$ cat src/rtl/mc_main_ctrl_if.sv
`default_nettype none
// +----------------------------------------------------------------------------+
// | Module  : mc_main_ctrl_if                                                  |
// | Brief   : Control bundle between the multi-cycle MIPS main controller and  |
// |           the datapath/memory: opcode and memory handshake in, datapath     |
// |           select/enable signals, debug state and status out.              |
// | Rev     : 1.0  initial release                                             |
// +----------------------------------------------------------------------------+
interface mc_main_ctrl_if #(
  parameter int CNT_W = 32
);
  logic [5:0]       Op;
  logic             mem_ready;
  logic             PCWrite;
  logic             PCWriteCond;
  logic             IorD;
  logic             MemRead;
  logic             MemWrite;
  logic             IRWrite;
  logic             MemtoReg;
  logic             RegDst;
  logic             RegWrite;
  logic             ALUSrcA;
  logic [1:0]       ALUSrcB;
  logic [1:0]       ALUOP;
  logic [1:0]       PCSource;
  logic [3:0]       State;
  logic             illegal_op;
  logic [CNT_W-1:0] instr_cnt;

  // Datapath / stimulus side: supplies opcode and memory handshake
  modport master (
    output Op, mem_ready,
    input  PCWrite, PCWriteCond, IorD, MemRead, MemWrite, IRWrite,
           MemtoReg, RegDst, RegWrite, ALUSrcA, ALUSrcB, ALUOP, PCSource,
           State, illegal_op, instr_cnt
  );

  // Controller side
  modport slave (
    input  Op, mem_ready,
    output PCWrite, PCWriteCond, IorD, MemRead, MemWrite, IRWrite,
           MemtoReg, RegDst, RegWrite, ALUSrcA, ALUSrcB, ALUOP, PCSource,
           State, illegal_op, instr_cnt
  );
endinterface
`default_nettype wire

$ cat src/rtl/mc_main_ctrl.sv
`default_nettype none
// +----------------------------------------------------------------------------+
// | Module  : mc_main_ctrl                                                     |
// | Brief   : Main control FSM of the multi-cycle MIPS datapath. Sequences     |
// |           fetch/decode/execute/memory/write-back, drives ALUOP to the ALU  |
// |           control decoder, counts retired instructions and flags illegal   |
// |           opcodes (sticky).                                                |
// | Config  : define CTRL_ADDI_EN to add the ADDI path (states AIEX/AIWB).     |
// | Rev     : 1.0  initial release                                             |
// +----------------------------------------------------------------------------+
module mc_main_ctrl #(
  parameter int         CNT_W    = 32,
  parameter logic [5:0] OP_RTYPE = 6'b000000,
  parameter logic [5:0] OP_LW    = 6'b100011,
  parameter logic [5:0] OP_SW    = 6'b101011,
  parameter logic [5:0] OP_BEQ   = 6'b000100,
  parameter logic [5:0] OP_J     = 6'b000010,
  parameter logic [5:0] OP_ADDI  = 6'b001000
) (
  input wire logic      clk,
  input wire logic      rst_n,
  mc_main_ctrl_if.slave bus
);

  typedef enum logic [3:0] {
    S_IF   = 4'd0,
    S_ID   = 4'd1,
    S_MADR = 4'd2,
    S_MRD  = 4'd3,
    S_MWB  = 4'd4,
    S_MWR  = 4'd5,
    S_EXE  = 4'd6,
    S_RWB  = 4'd7,
    S_BEQ  = 4'd8,
    S_JMP  = 4'd9,
    S_AIEX = 4'd10,
    S_AIWB = 4'd11
  } state_t;

  localparam logic [CNT_W-1:0] c_cnt_one = {{(CNT_W-1){1'b0}}, 1'b1};

  state_t           r_state;
  state_t           w_next;
  logic             r_illegal;
  logic [CNT_W-1:0] r_instr_cnt;

  logic             w_retire;
  logic             w_set_illegal;
  logic             w_pc_write;
  logic             w_pc_write_cond;
  logic             w_iord;
  logic             w_mem_read;
  logic             w_mem_write;
  logic             w_ir_write;
  logic             w_mem_to_reg;
  logic             w_reg_dst;
  logic             w_reg_write;
  logic             w_alu_src_a;
  logic [1:0]       w_alu_src_b;
  logic [1:0]       w_alu_op;
  logic [1:0]       w_pc_source;

  // State register; reset aborts any instruction and restarts at fetch
  always_ff @(posedge clk or negedge rst_n) begin
    if (!rst_n) r_state <= S_IF;
    else        r_state <= w_next;
  end

  // Next-state, retire/illegal events and control decode from the current state
  always_comb begin
    w_next          = S_IF;
    w_retire        = 1'b0;
    w_set_illegal   = 1'b0;
    w_pc_write      = 1'b0;
    w_pc_write_cond = 1'b0;
    w_iord          = 1'b0;
    w_mem_read      = 1'b0;
    w_mem_write     = 1'b0;
    w_ir_write      = 1'b0;
    w_mem_to_reg    = 1'b0;
    w_reg_dst       = 1'b0;
    w_reg_write     = 1'b0;
    w_alu_src_a     = 1'b0;
    w_alu_src_b     = 2'b00;
    w_alu_op        = 2'b00;
    w_pc_source     = 2'b00;
    case (r_state)
      S_IF: begin
        w_mem_read  = 1'b1;
        w_alu_src_b = 2'b01;
        w_alu_op    = 2'b01;
        w_ir_write  = bus.mem_ready;
        w_pc_write  = bus.mem_ready;
        w_next      = bus.mem_ready ? S_ID : S_IF;
      end
      S_ID: begin
        // Branch target is precomputed here while the opcode is decoded
        w_alu_src_b = 2'b11;
        w_alu_op    = 2'b01;
        case (bus.Op)
          OP_LW, OP_SW: w_next = S_MADR;
          OP_RTYPE:     w_next = S_EXE;
          OP_BEQ:       w_next = S_BEQ;
          OP_J:         w_next = S_JMP;
`ifdef CTRL_ADDI_EN
          OP_ADDI:      w_next = S_AIEX;
`else
          OP_ADDI: begin
            w_next        = S_IF;
            w_set_illegal = 1'b1;
          end
`endif
          default: begin
            w_next        = S_IF;
            w_set_illegal = 1'b1;
          end
        endcase
      end
      S_MADR: begin
        w_alu_src_a = 1'b1;
        w_alu_src_b = 2'b10;
        w_alu_op    = 2'b01;
        w_next      = (bus.Op == OP_LW) ? S_MRD : S_MWR;
      end
      S_MRD: begin
        w_mem_read = 1'b1;
        w_iord     = 1'b1;
        w_next     = bus.mem_ready ? S_MWB : S_MRD;
      end
      S_MWB: begin
        w_mem_to_reg = 1'b1;
        w_reg_write  = 1'b1;
        w_retire     = 1'b1;
        w_next       = S_IF;
      end
      S_MWR: begin
        w_mem_write = 1'b1;
        w_iord      = 1'b1;
        w_retire    = bus.mem_ready;
        w_next      = bus.mem_ready ? S_IF : S_MWR;
      end
      S_EXE: begin
        w_alu_src_a = 1'b1;
        w_alu_op    = 2'b00;
        w_next      = S_RWB;
      end
      S_RWB: begin
        w_reg_dst   = 1'b1;
        w_reg_write = 1'b1;
        w_retire    = 1'b1;
        w_next      = S_IF;
      end
      S_BEQ: begin
        w_alu_src_a     = 1'b1;
        w_alu_op        = 2'b10;
        w_pc_write_cond = 1'b1;
        w_pc_source     = 2'b01;
        w_retire        = 1'b1;
        w_next          = S_IF;
      end
      S_JMP: begin
        w_pc_write  = 1'b1;
        w_pc_source = 2'b10;
        w_retire    = 1'b1;
        w_next      = S_IF;
      end
`ifdef CTRL_ADDI_EN
      S_AIEX: begin
        w_alu_src_a = 1'b1;
        w_alu_src_b = 2'b10;
        w_alu_op    = 2'b01;
        w_next      = S_AIWB;
      end
      S_AIWB: begin
        w_reg_write = 1'b1;
        w_retire    = 1'b1;
        w_next      = S_IF;
      end
`endif
      // Unused encodings fall back to fetch silently
      default: w_next = S_IF;
    endcase
  end

  // Sticky illegal-opcode flag and wrapping retired-instruction counter
  always_ff @(posedge clk or negedge rst_n) begin
    if (!rst_n) begin
      r_illegal   <= 1'b0;
      r_instr_cnt <= '0;
    end else begin
      if (w_set_illegal) r_illegal   <= 1'b1;
      if (w_retire)      r_instr_cnt <= r_instr_cnt + c_cnt_one;
    end
  end

  assign bus.PCWrite     = w_pc_write;
  assign bus.PCWriteCond = w_pc_write_cond;
  assign bus.IorD        = w_iord;
  assign bus.MemRead     = w_mem_read;
  assign bus.MemWrite    = w_mem_write;
  assign bus.IRWrite     = w_ir_write;
  assign bus.MemtoReg    = w_mem_to_reg;
  assign bus.RegDst      = w_reg_dst;
  assign bus.RegWrite    = w_reg_write;
  assign bus.ALUSrcA     = w_alu_src_a;
  assign bus.ALUSrcB     = w_alu_src_b;
  assign bus.ALUOP       = w_alu_op;
  assign bus.PCSource    = w_pc_source;
  assign bus.State       = r_state;
  assign bus.illegal_op  = r_illegal;
  assign bus.instr_cnt   = r_instr_cnt;

endmodule
`default_nettype wire

$ cat src/flat_wrapper.sv
// flat-port wrapper written by rule: the top's interface ports become plain ports
module mc_main_ctrl_flat 
#(
  parameter int         CNT_W    = 32,
  parameter logic [5:0] OP_RTYPE = 6'b000000,
  parameter logic [5:0] OP_LW    = 6'b100011,
  parameter logic [5:0] OP_SW    = 6'b101011,
  parameter logic [5:0] OP_BEQ   = 6'b000100,
  parameter logic [5:0] OP_J     = 6'b000010,
  parameter logic [5:0] OP_ADDI  = 6'b001000
)
  (clk, rst_n, bus_Op, bus_mem_ready, bus_PCWrite, bus_PCWriteCond, bus_IorD, bus_MemRead, bus_MemWrite, bus_IRWrite, bus_MemtoReg, bus_RegDst, bus_RegWrite, bus_ALUSrcA, bus_ALUSrcB, bus_ALUOP, bus_PCSource, bus_State, bus_illegal_op, bus_instr_cnt);
  mc_main_ctrl_if #(.CNT_W(CNT_W)) bus_i ();
  input wire logic clk;
  input wire logic rst_n;
  input wire logic [$bits(bus_i.Op)-1:0] bus_Op;
  input wire logic [$bits(bus_i.mem_ready)-1:0] bus_mem_ready;
  output wire logic [$bits(bus_i.PCWrite)-1:0] bus_PCWrite;
  output wire logic [$bits(bus_i.PCWriteCond)-1:0] bus_PCWriteCond;
  output wire logic [$bits(bus_i.IorD)-1:0] bus_IorD;
  output wire logic [$bits(bus_i.MemRead)-1:0] bus_MemRead;
  output wire logic [$bits(bus_i.MemWrite)-1:0] bus_MemWrite;
  output wire logic [$bits(bus_i.IRWrite)-1:0] bus_IRWrite;
  output wire logic [$bits(bus_i.MemtoReg)-1:0] bus_MemtoReg;
  output wire logic [$bits(bus_i.RegDst)-1:0] bus_RegDst;
  output wire logic [$bits(bus_i.RegWrite)-1:0] bus_RegWrite;
  output wire logic [$bits(bus_i.ALUSrcA)-1:0] bus_ALUSrcA;
  output wire logic [$bits(bus_i.ALUSrcB)-1:0] bus_ALUSrcB;
  output wire logic [$bits(bus_i.ALUOP)-1:0] bus_ALUOP;
  output wire logic [$bits(bus_i.PCSource)-1:0] bus_PCSource;
  output wire logic [$bits(bus_i.State)-1:0] bus_State;
  output wire logic [$bits(bus_i.illegal_op)-1:0] bus_illegal_op;
  output wire logic [$bits(bus_i.instr_cnt)-1:0] bus_instr_cnt;
  assign bus_i.Op = bus_Op;
  assign bus_i.mem_ready = bus_mem_ready;
  assign bus_PCWrite = bus_i.PCWrite;
  assign bus_PCWriteCond = bus_i.PCWriteCond;
  assign bus_IorD = bus_i.IorD;
  assign bus_MemRead = bus_i.MemRead;
  assign bus_MemWrite = bus_i.MemWrite;
  assign bus_IRWrite = bus_i.IRWrite;
  assign bus_MemtoReg = bus_i.MemtoReg;
  assign bus_RegDst = bus_i.RegDst;
  assign bus_RegWrite = bus_i.RegWrite;
  assign bus_ALUSrcA = bus_i.ALUSrcA;
  assign bus_ALUSrcB = bus_i.ALUSrcB;
  assign bus_ALUOP = bus_i.ALUOP;
  assign bus_PCSource = bus_i.PCSource;
  assign bus_State = bus_i.State;
  assign bus_illegal_op = bus_i.illegal_op;
  assign bus_instr_cnt = bus_i.instr_cnt;
  mc_main_ctrl #(.CNT_W(CNT_W), .OP_RTYPE(OP_RTYPE), .OP_LW(OP_LW), .OP_SW(OP_SW), .OP_BEQ(OP_BEQ), .OP_J(OP_J), .OP_ADDI(OP_ADDI)) u_core (.clk(clk), .rst_n(rst_n), .bus(bus_i));
endmodule
$ cat config.mk
export PLATFORM = asap7
export DESIGN_NAME = mc_main_ctrl_flat
export DESIGN_NICKNAME = d
export VERILOG_FILES = /design/src/rtl/mc_main_ctrl_if.sv /design/src/rtl/mc_main_ctrl.sv /design/src/flat_wrapper.sv
export SDC_FILE = /design/constraint.sdc
export NUM_CORES = 1
export LEC_CHECK = 0
export CORE_UTILIZATION = 65
export CORNER = BC
export DETAILED_ROUTE_END_ITERATION = 16
export DONT_BUFFER_PORTS = 1
export GPL_ROUTABILITY_DRIVEN = 0
export HOLD_SLACK_MARGIN = 2.0
export PLACE_DENSITY = 0.92
export SKIP_LAST_GASP = 1
export SLEW_MARGIN = 25
export SYNTH_ARGS = -nofsm -noshare
export SYNTH_HDL_FRONTEND = slang
export SYNTH_SLANG_ARGS = --single-unit
$ cat constraint.sdc
# times in ps, capacitances in fF
create_clock -name clk -period 500 [get_ports clk]
set_input_delay 50 -clock clk [delete_from_list [all_inputs] [get_ports clk]]
set_output_delay 50 -clock clk [all_outputs]
set_load 1 [all_outputs]
# Yosys cells after proc, flatten, opt, wreduce, memory -nomap -nowiden
# Cells that the tools add are included.
dict set report op_classes {
  mux 22
  magnitude_cmp 0
  div 0
  n_eq_ne 13
  n_addsub 1
  shift 0
  multipliers 0
  bitwise 0
  reduce_logical 10
}
# operator n
set op_table {}
lappend op_table {{adder 32 x 1 -> 32 bit (second input constant)} 1}
lappend op_table {{one-hot mux 4 bit (6 select lines)} 1}
lappend op_table {{== test 4 x 3 -> 1 bit (second input constant)} 4}
lappend op_table {{one-hot mux 4 bit (4 select lines)} 1}
lappend op_table {{== test 6 bit (second input constant)} 2}
lappend op_table {{two-way mux 1 bit} 12}
lappend op_table {{two-way mux 3 bit} 3}
lappend op_table {{== test 4 x 2 -> 1 bit (second input constant)} 2}
lappend op_table {{== test 4 bit (second input constant)} 2}
lappend op_table {{one-hot mux 2 bit (2 select lines)} 2}
lappend op_table {{OR reduction 2 bit} 4}
lappend op_table {{== test 6 x 2 -> 1 bit (second input constant)} 1}
lappend op_table {{== test 6 x 3 -> 1 bit (second input constant)} 1}
lappend op_table {{zero test 6 bit} 1}
lappend op_table {{one-hot mux 2 bit (3 select lines)} 1}
lappend op_table {{OR reduction 3 bit} 2}
lappend op_table {{OR reduction 5 bit} 1}
lappend op_table {{== test 4 x 1 -> 1 bit (second input constant)} 1}
lappend op_table {{zero test 4 bit} 1}
lappend op_table {{one-hot mux 1 bit (2 select lines)} 2}
lappend op_table {{OR reduction 4 bit} 1}
dict set report word_totals {
  inputBits 9
  latch_bits 0
  mem_count 0
  ram_bits 0
  word_cells 49
  output_inout_bits 53
  romBits 0
  register_bits 37
}

# Logic depth before layout (Yosys ltp)
# Gate-level depths: netlist (run 1).
dict set report logic_depth {
  depth_word 4
  mapped_depth 7
}

# Least setup slack after synthesis (run 1)
# No wires, ideal clock.
dict set report synth_path {
  kind {register -> register}
  start {register u_core.r_instr_cnt[7] (netlist: u_core.bus.instr_cnt[7])}
  end {register u_core.r_instr_cnt[30] (netlist: u_core.bus.instr_cnt[30])}
  synth_period_minus_slack_ps 202.9
  stages_incl_launch_ff 7
  setup_slack_ps 297.1
  path_buffers 1
  arrival_ps 187.6
  required_time_ps 484.6
  cell_sequence {DFFASRHQNx1 -> OR4x1 -> OR3x1 -> BUFx3 -> NOR2x1 -> AND5x1 -> XNOR2x1}
}
dict set report synth_between {
  elab_chain_len 1
}
# element line_no
set synth_lines {}
lappend synth_lines {{from (decl)} mc_main_ctrl.sv:45} ;# logic [CNT_W-1:0] r_instr_cnt;
lappend synth_lines {{from (signal assigned)} mc_main_ctrl.sv:192} ;# if (w_retire) r_instr_cnt <= r_instr_cnt + c_cnt_one;
lappend synth_lines {{adder 32 x 1 -> 32 bit} mc_main_ctrl.sv:192}
# Every way passes these cells.
# A chain may end at the register's enable or synchronous reset.

# Worst setup path in the final report (run 1)
dict set report layout_path {
  start {register u_core.r_state[3] (netlist: u_core.bus.State[3])}
  end {output bus_RegWrite}
}
dict set report layout_between {
  elab_chain_len 3
  word_cells_on_any_way 4
  classes_between {eq/ne: 2; mux: 1; reduce/logical: 1}
}
# element line_no
set layout_lines {}
lappend layout_lines {{from (decl)} mc_main_ctrl.sv:42} ;# state_t r_state;
lappend layout_lines {{from (signal assigned)} mc_main_ctrl.sv:66} ;# else r_state <= w_next;
lappend layout_lines {{== test 4 x 3 -> 1 bit} mc_main_ctrl.sv:87} ;# case (r_state)
lappend layout_lines {{OR reduction 2 bit (no line) *} n/a}
lappend layout_lines {{two-way mux 1 bit *} mc_main_ctrl.sv:87}
lappend layout_lines {{to (decl)} flat_wrapper.sv:26} ;# output wire logic [$bits(bus_i.RegWrite)-1:0] bus_RegWrite;
# Every way passes the cells marked *; elsewhere a longest branch is shown, timed or not.

==> impl_results.md, run 1 <==
* H-tree levels at 2
* Reg clk slew, reported paths at 24 ps
* Core outline area at 50.0 sq um
* Final setup margin at 249 ps
* Pwr per Cell Area at 5910 mW/mm^2
* Largest net degree at the start of global routing at 38
* M4 wire length at 99 um
* Seq/Total Area, Yosys at 0.416
* DR WL M3 at 283 um
* Mapped Area at 33.7 sq um
* Max Root-Sink Buffers at 2
* Die width at 9.20 um
* Most frequent cells in the layout: DFFASRHQNx1 (37), TIEHIx1 (37), INVx1 (36), OR3x1 (19), OR4x1 (18)
* Max VDD drop at 1.23 mV
* Tcrit/Tclk final at 0.502
* Area grow syn2layout at 8.61%
* Proportion of layout cells with a drive suffix above 1 at 0.242
* Number of cell rows at 26
* Total global routing track utilization at 0.0860
* CTS root buffer: BUFx2
* Cts repair resizes at 0
* Final max-slew violation count at 0
* #FFs+latches synth at 37
* Post-synth ARST share at 1.00
* Reg-to-reg startpoint: u_core.bus.State[3]
* Synth cell types at 33
* I/O pin count at 62
* Synth top area share at 0.416
* Initial Utilization at 0.674
* Critical Path Sink: bus_RegWrite
* Synthesis Warnings at 1
* # DRC at 0
* First-pass GRT wire length at 941 um
* Dpl hpwl at 473 um
* Clock Skew at 3.85 ps
* Largest cells by area after synthesis: DFFASRHQNx1 (42%), XNOR2x2 (8.1%), XNOR2x1 (6.2%)
* Vias in the first global route at 1931
* Final Setup Violations at 0
* Arr. time, crit path at 201 ps
* Start point of the critical path: u_core.bus.State[3]
* FF-to-FF setup slack at 264 ps
* CP Max Fanout at 12
* Leakage at 19.8 nW
* Vias per Instance at 6.81
* RSZ-0062 raised after global routing: no
* Required @ worst endpoint at 450 ps
* WL final at 598 um
* Total die area at 84.7 sq um
* Fin nets at 277
* Maximum clock rate at 3.98 GHz
* Most used DFF post-synth: DFFASRHQNx1
* Hold Crit Class: input port to register
* Port bufs at 0
* Hold Vio Cnt, Final at 0
* First drt pass iteration count at 2
* CTS tree: built
* DRT M2 WL at 189 um
* Number of routed nets with antenna violations at 0
* DR top layer: M5
* Critical R2R Capture: u_core.bus.instr_cnt[11]
* Drt initial violations at 27
* Syn avg cell area at 0.144 sq um
* Area leader, netlist: DFFASRHQNx1
* Synth Instances at 234
* Slew Limit Headroom at 0.613
* Reg2reg path depth at 5
* Setup_tns at 0 ps
* CTS buffer count at 5
* Pre-CTS setup slack at 268 ps
* Clock latency on the worst-skew pair at 38 ps
* Gr ovfl total at 0
* Ant. Diodes at 0
* Minimum clock period at 251 ps
* CP endpoint kind: output pin
* Max Cap Violations at 0
* Chip height at 9.20 um
* Worst slew pin tran at 124 ps
* Status: finished clean
* DR WL/cell at 1.86 um
* Clock sink total at 37
* Startpoint Class: register
* Via count at 2187
* Setup CP Type: register to output pin
## sequential cells by signal, summed over array words and instances, names as in the netlist
name,count
u_core.bus.State,4
u_core.bus.instr_cnt,32
u_core.bus.illegal_op,1
## Yosys cell counts, drive strengths merged, types with 6 or more instances
library cell  number
AO21               7
OR2                9
AND2              10
OR4               19
INV               40
OR3               20
AND3               7
NOR2               9
BUF               10
OR5                7
DFFASRHQN         37
XNOR2             29
OA21               6
## cell type report
cell class | instances | area, sq um
clock inverter | 1 | 0.0729
timing repair buffer | 1 | 0.0729
clock buffer | 7 | 0.612
inverter | 40 | 1.81
multi-input combinational | 146 | 16.9
tap | 52 | 1.52
sequential | 37 | 14.0
tie | 37 | 1.62
fill | 258 | 13.4
## metrics by stage
stage	instances	hold WS (ps)	total power, mW	cell area [sq um]	util
floorplan	270	33.1	0.151	35.3	-
global placement	312	33.9	0.154	35.9	0.716
detailed placement	312	33.9	0.154	35.9	0.716
CTS	321	10.1	0.217	36.6	0.732
global route	321	8.02	0.223	36.6	0.732
finish	321	10.8	0.216	36.6	0.732
## worst min path at each step
stage	start	to	slack [ps]	cells past startpoint
floorplan	rst_n	u_core.bus.State[0]	33	0
global placement	rst_n	u_core.bus.instr_cnt[5]	34	0
detailed placement	rst_n	u_core.bus.instr_cnt[5]	34	0
CTS	bus_Op[1]	u_core.bus.State[0]	10	1
global route	bus_Op[1]	u_core.bus.State[0]	8	1
finish	bus_Op[1]	u_core.bus.State[0]	11	1
## power by group
group          switching, mW  leakage (nW)  internal (mW)
sequential            0.0106          4.53         0.0996
clock                 0.0364         0.462         0.0261
combinational         0.0234          14.8         0.0201
total                 0.0705          19.8          0.146
## repair_timing
action,4_1_cts,5_1_grt
setup buffers,0,0
hold buffers,1,0
hold endpoints to repair,37,0
## worst max-delay path, stage by stage (launching register included)
cell and delay (ps):
DFFASRHQNx1 71, INVx2 20, OR4x2 42, INVx2 12, OR2x2 17
## routing by layer
metal,vias to the layer above,track usage
M1,796,-
M2,1181,0.180
M3,175,0.165
M4,35,0.0514
M5,0,0.0273
M6,0,0
M7,-,0
## logic make-up (layout without fill, tap and decap cells)
| kind of cell | count (synthesis) | count (layout) | share of synthesized area |
|---|---|---|---|
| compound gates | 24 | 24 | 0.0878 |
| xor+xnor | 30 | 30 | 0.148 |
| buf+inv | 50 | 49 | 0.0817 |
| flops | 37 | 37 | 0.416 |
| other cells | 1 | 37 | 0.00130 |
| simple gates | 92 | 92 | 0.265 |
Power figures use the tool's default switching activity.
==> inputs of run 2 (changes only) <==
Settings changed: ABC_AREA set to 1, CORE_UTILIZATION 65 to 64, PLACE_DENSITY 0.92 to 0.9.
Clock period 500 ps to 245 ps, I/O delays scaled along.
==> run 2 against run 1 <==
Net effect:
- die area rose by 20%
- critical endpoint is now u_core.bus.instr_cnt[31]
- power rose by 110%
- synthesized cell count rose by 34%
- utilization fell by 1.3 points
- clock skew fell by 0.22 ps
- cell count rose by 30%
- critical path depth rose by 4
- via count rose by 14%
- clock power rose by 110%
- combinational power rose to 2.9 times the previous value
==> impl_results.md, run 2 <==
* Design area at 45.3 sq um
* Total die area at 102 sq um
* Gr ovfl total at 0
* CTS root buffer: BUFx2
* Vias per Instance at 6.02
* FF-to-FF setup slack at 19 ps
* Total global routing track utilization at 0.0888
* WL final at 693 um
* Synth cell types at 34
* I/O pin count at 62
* Drt initial violations at 86
* Syn avg cell area at 0.133 sq um
* Vias in the first global route at 2471
* Via count at 2504
* First drt pass iteration count at 4
* Hold Vio Cnt, Final at 0
* Ant. Diodes at 0
* Chip height at 10.1 um
* Area leader, netlist: DFFASRHQNx1
* Number of cell rows at 29
* Pwr per Cell Area at 10100 mW/mm^2
* Status: finished clean
* Reg clk slew, reported paths at 26 ps
* Startpoint Class: register
* Largest net degree at the start of global routing at 38
* DR WL/cell at 1.67 um
* Core outline area at 63.0 sq um
* Storage cell area at 14.0 sq um
* CTS tree: built
* Count leader, synth: NOR2x1
* Clock latency on the worst-skew pair at 39 ps
* Commonest non-fill, non-tap cell in the layout: NOR2x1
* Clock sink total at 37
* Multi-input logic area at 24.1 sq um
* DRT M2 WL at 220 um
* Layout Cells excl Fill at 416
* Most frequent cells after synthesis: NOR2x1 (55), INVx1 (50), NAND2x1 (46)
* Mapped Area at 41.8 sq um
* Minimum clock period at 226 ps
* M4 wire length at 77 um
* RSZ-0062 raised after global routing: no
* Pre-CTS setup slack at 24.3 ps
* CTS buffer count at 5
* First-pass GRT wire length at 1140 um
* Seq/Total Area, Yosys at 0.336
* Dpl hpwl at 579 um
* Initial Utilization at 0.664
* Setup_tns at 0 ps
* Post-Place Cell Area at 44.3 sq um
* Clock Skew at 3.63 ps
* H-tree levels at 2
* Area grow syn2layout at 8.27%
* Largest family of logic cells by synthesized area: simple AND/OR/NAND/NOR gates
* Cell total after placement at 404
* Fill cells at 334
* Post-CTS Setup Inserts at 0
* Proportion of layout cells with a drive suffix above 1 at 0.198
* Max VDD drop at 2.56 mV
* Setup CP Type: register to register
* Maximum clock rate at 4.43 GHz
* CP endpoint kind: register
* Final Setup Violations at 0
* Post-synth ARST share at 1.00
* DR WL M3 at 356 um
* Max Cap Violations at 0
* Max reg flops at 32
* # DRC at 0
* Post-synthesis simple-gate area fraction at 0.419
* DR top layer: M5
* Number of routed nets with antenna violations at 0
* Most used DFF post-synth: DFFASRHQNx1
* Tcrit/Tclk final at 0.922
* Largest cells by area after synthesis: DFFASRHQNx1 (34%), NOR2x1 (12%), NAND2x1 (9.6%)
* Port bufs at 0
* Synth Instances at 314
* Adder-Cell Fraction of Synth Area at 0
* Synthesis Warnings at 1
* Required @ worst endpoint at 271 ps
* Most frequent cells in the layout: NOR2x1 (55), INVx1 (50), NAND2x1 (46), DFFASRHQNx1 (37), TIEHIx1 (37)
* Die width at 10.1 um
* CP Max Fanout at 10
* Worst slew pin tran at 122 ps
* Fin nets at 366
* Compound-Gate Fraction of Synth Area at 0.0760
* Total Power at 0.459 mW
* Final setup margin at 19.1 ps
* Slew Limit Headroom at 0.619
* Final max-slew violation count at 0
* Hold Crit Class: input port to async pin
* Synth top area share at 0.336
* Max Root-Sink Buffers at 2
* Leakage at 24.0 nW
* Arr. time, crit path at 252 ps
* Cts repair resizes at 0
* #FFs+latches synth at 37
* Xor/xnor share of the synthesized area at 0.0806
[run 2: changes by cell type in the layout (fill, tap and decap cells not counted), moves of 14 or more]
cell,previous run,this run
INVx1,36,50
NAND2x1,3,46
OR3x1,19,1
NOR2x1,9,55
XNOR2x2,17,0
OR4x1,18,1
[run 2: cells by family after synthesis]
kind of cell,after synthesis
AOI/OAI and AO/OA,29
and+or+nand+nor,165
xor gates and xnor gates,20
other,1
buffers and inverters,62
DFF,37
[run 2: area by class of cell]
type | instances | share of cell area
sequential | 37 | 0.310
multi-input combinational | 214 | 0.532
tap | 58 | 0.0374
timing repair buffer | 6 | 0.0103
clock buffer | 7 | 0.0135
tie | 37 | 0.0358
inverter | 56 | 0.0596
clock inverter | 1 | 0.00161
[run 2: path summary, 6_finish.rpt]
check	to	depth (start not counted)	start
worst max-delay path	u_core.bus.instr_cnt[31]	8	u_core.bus.State[3]
worst min-delay path	u_core.bus.instr_cnt[3]	1	rst_n
worst max register to register	u_core.bus.instr_cnt[31]	8	u_core.bus.State[3]
worst min register to register	u_core.bus.illegal_op	1	u_core.bus.illegal_op
max in group asynchronous	u_core.bus.instr_cnt[16]	1	rst_n
min in group clk	u_core.bus.State[1]	3	bus_Op[0]
[run 2: critical path: stages (launching register included)]
cell         delay [ps]
DFFASRHQNx1          68
INVx6                11
NOR2x2               14
OAI21x1              15
NAND2x2              13
NOR2x2               22
BUFx3                30
NOR3x1               15
XOR2x1               18
[run 2: routing by layer]
layer / GRT usage / up-vias
M7: 0 / -
M6: 0 / 0
M5: 0.0254 / 0
M4: 0.0418 / 50
M3: 0.198 / 152
M2: 0.167 / 1325
M1: - / 977
[run 2: timing repair]
action / CTS / global route
endpoints found under the setup margin: 0 / 0
hold endpoints to repair: 39 / 1
hold buffers: 3 / 1
[run 2: metrics by stage]
stage / hold slack, ps / util
CTS: 2.32 / 0.717
finish: 3.43 / 0.718
floorplan: 7.60 / -
global placement: 8.69 / 0.703
global route: 2.50 / 0.718
detailed placement: 8.57 / 0.703
[run 2: where the power goes]
part / internal (mW) / switching [mW]
Sequential: 0.183 / 0.0215
Combinational: 0.0440 / 0.0815
Clock: 0.0533 / 0.0756
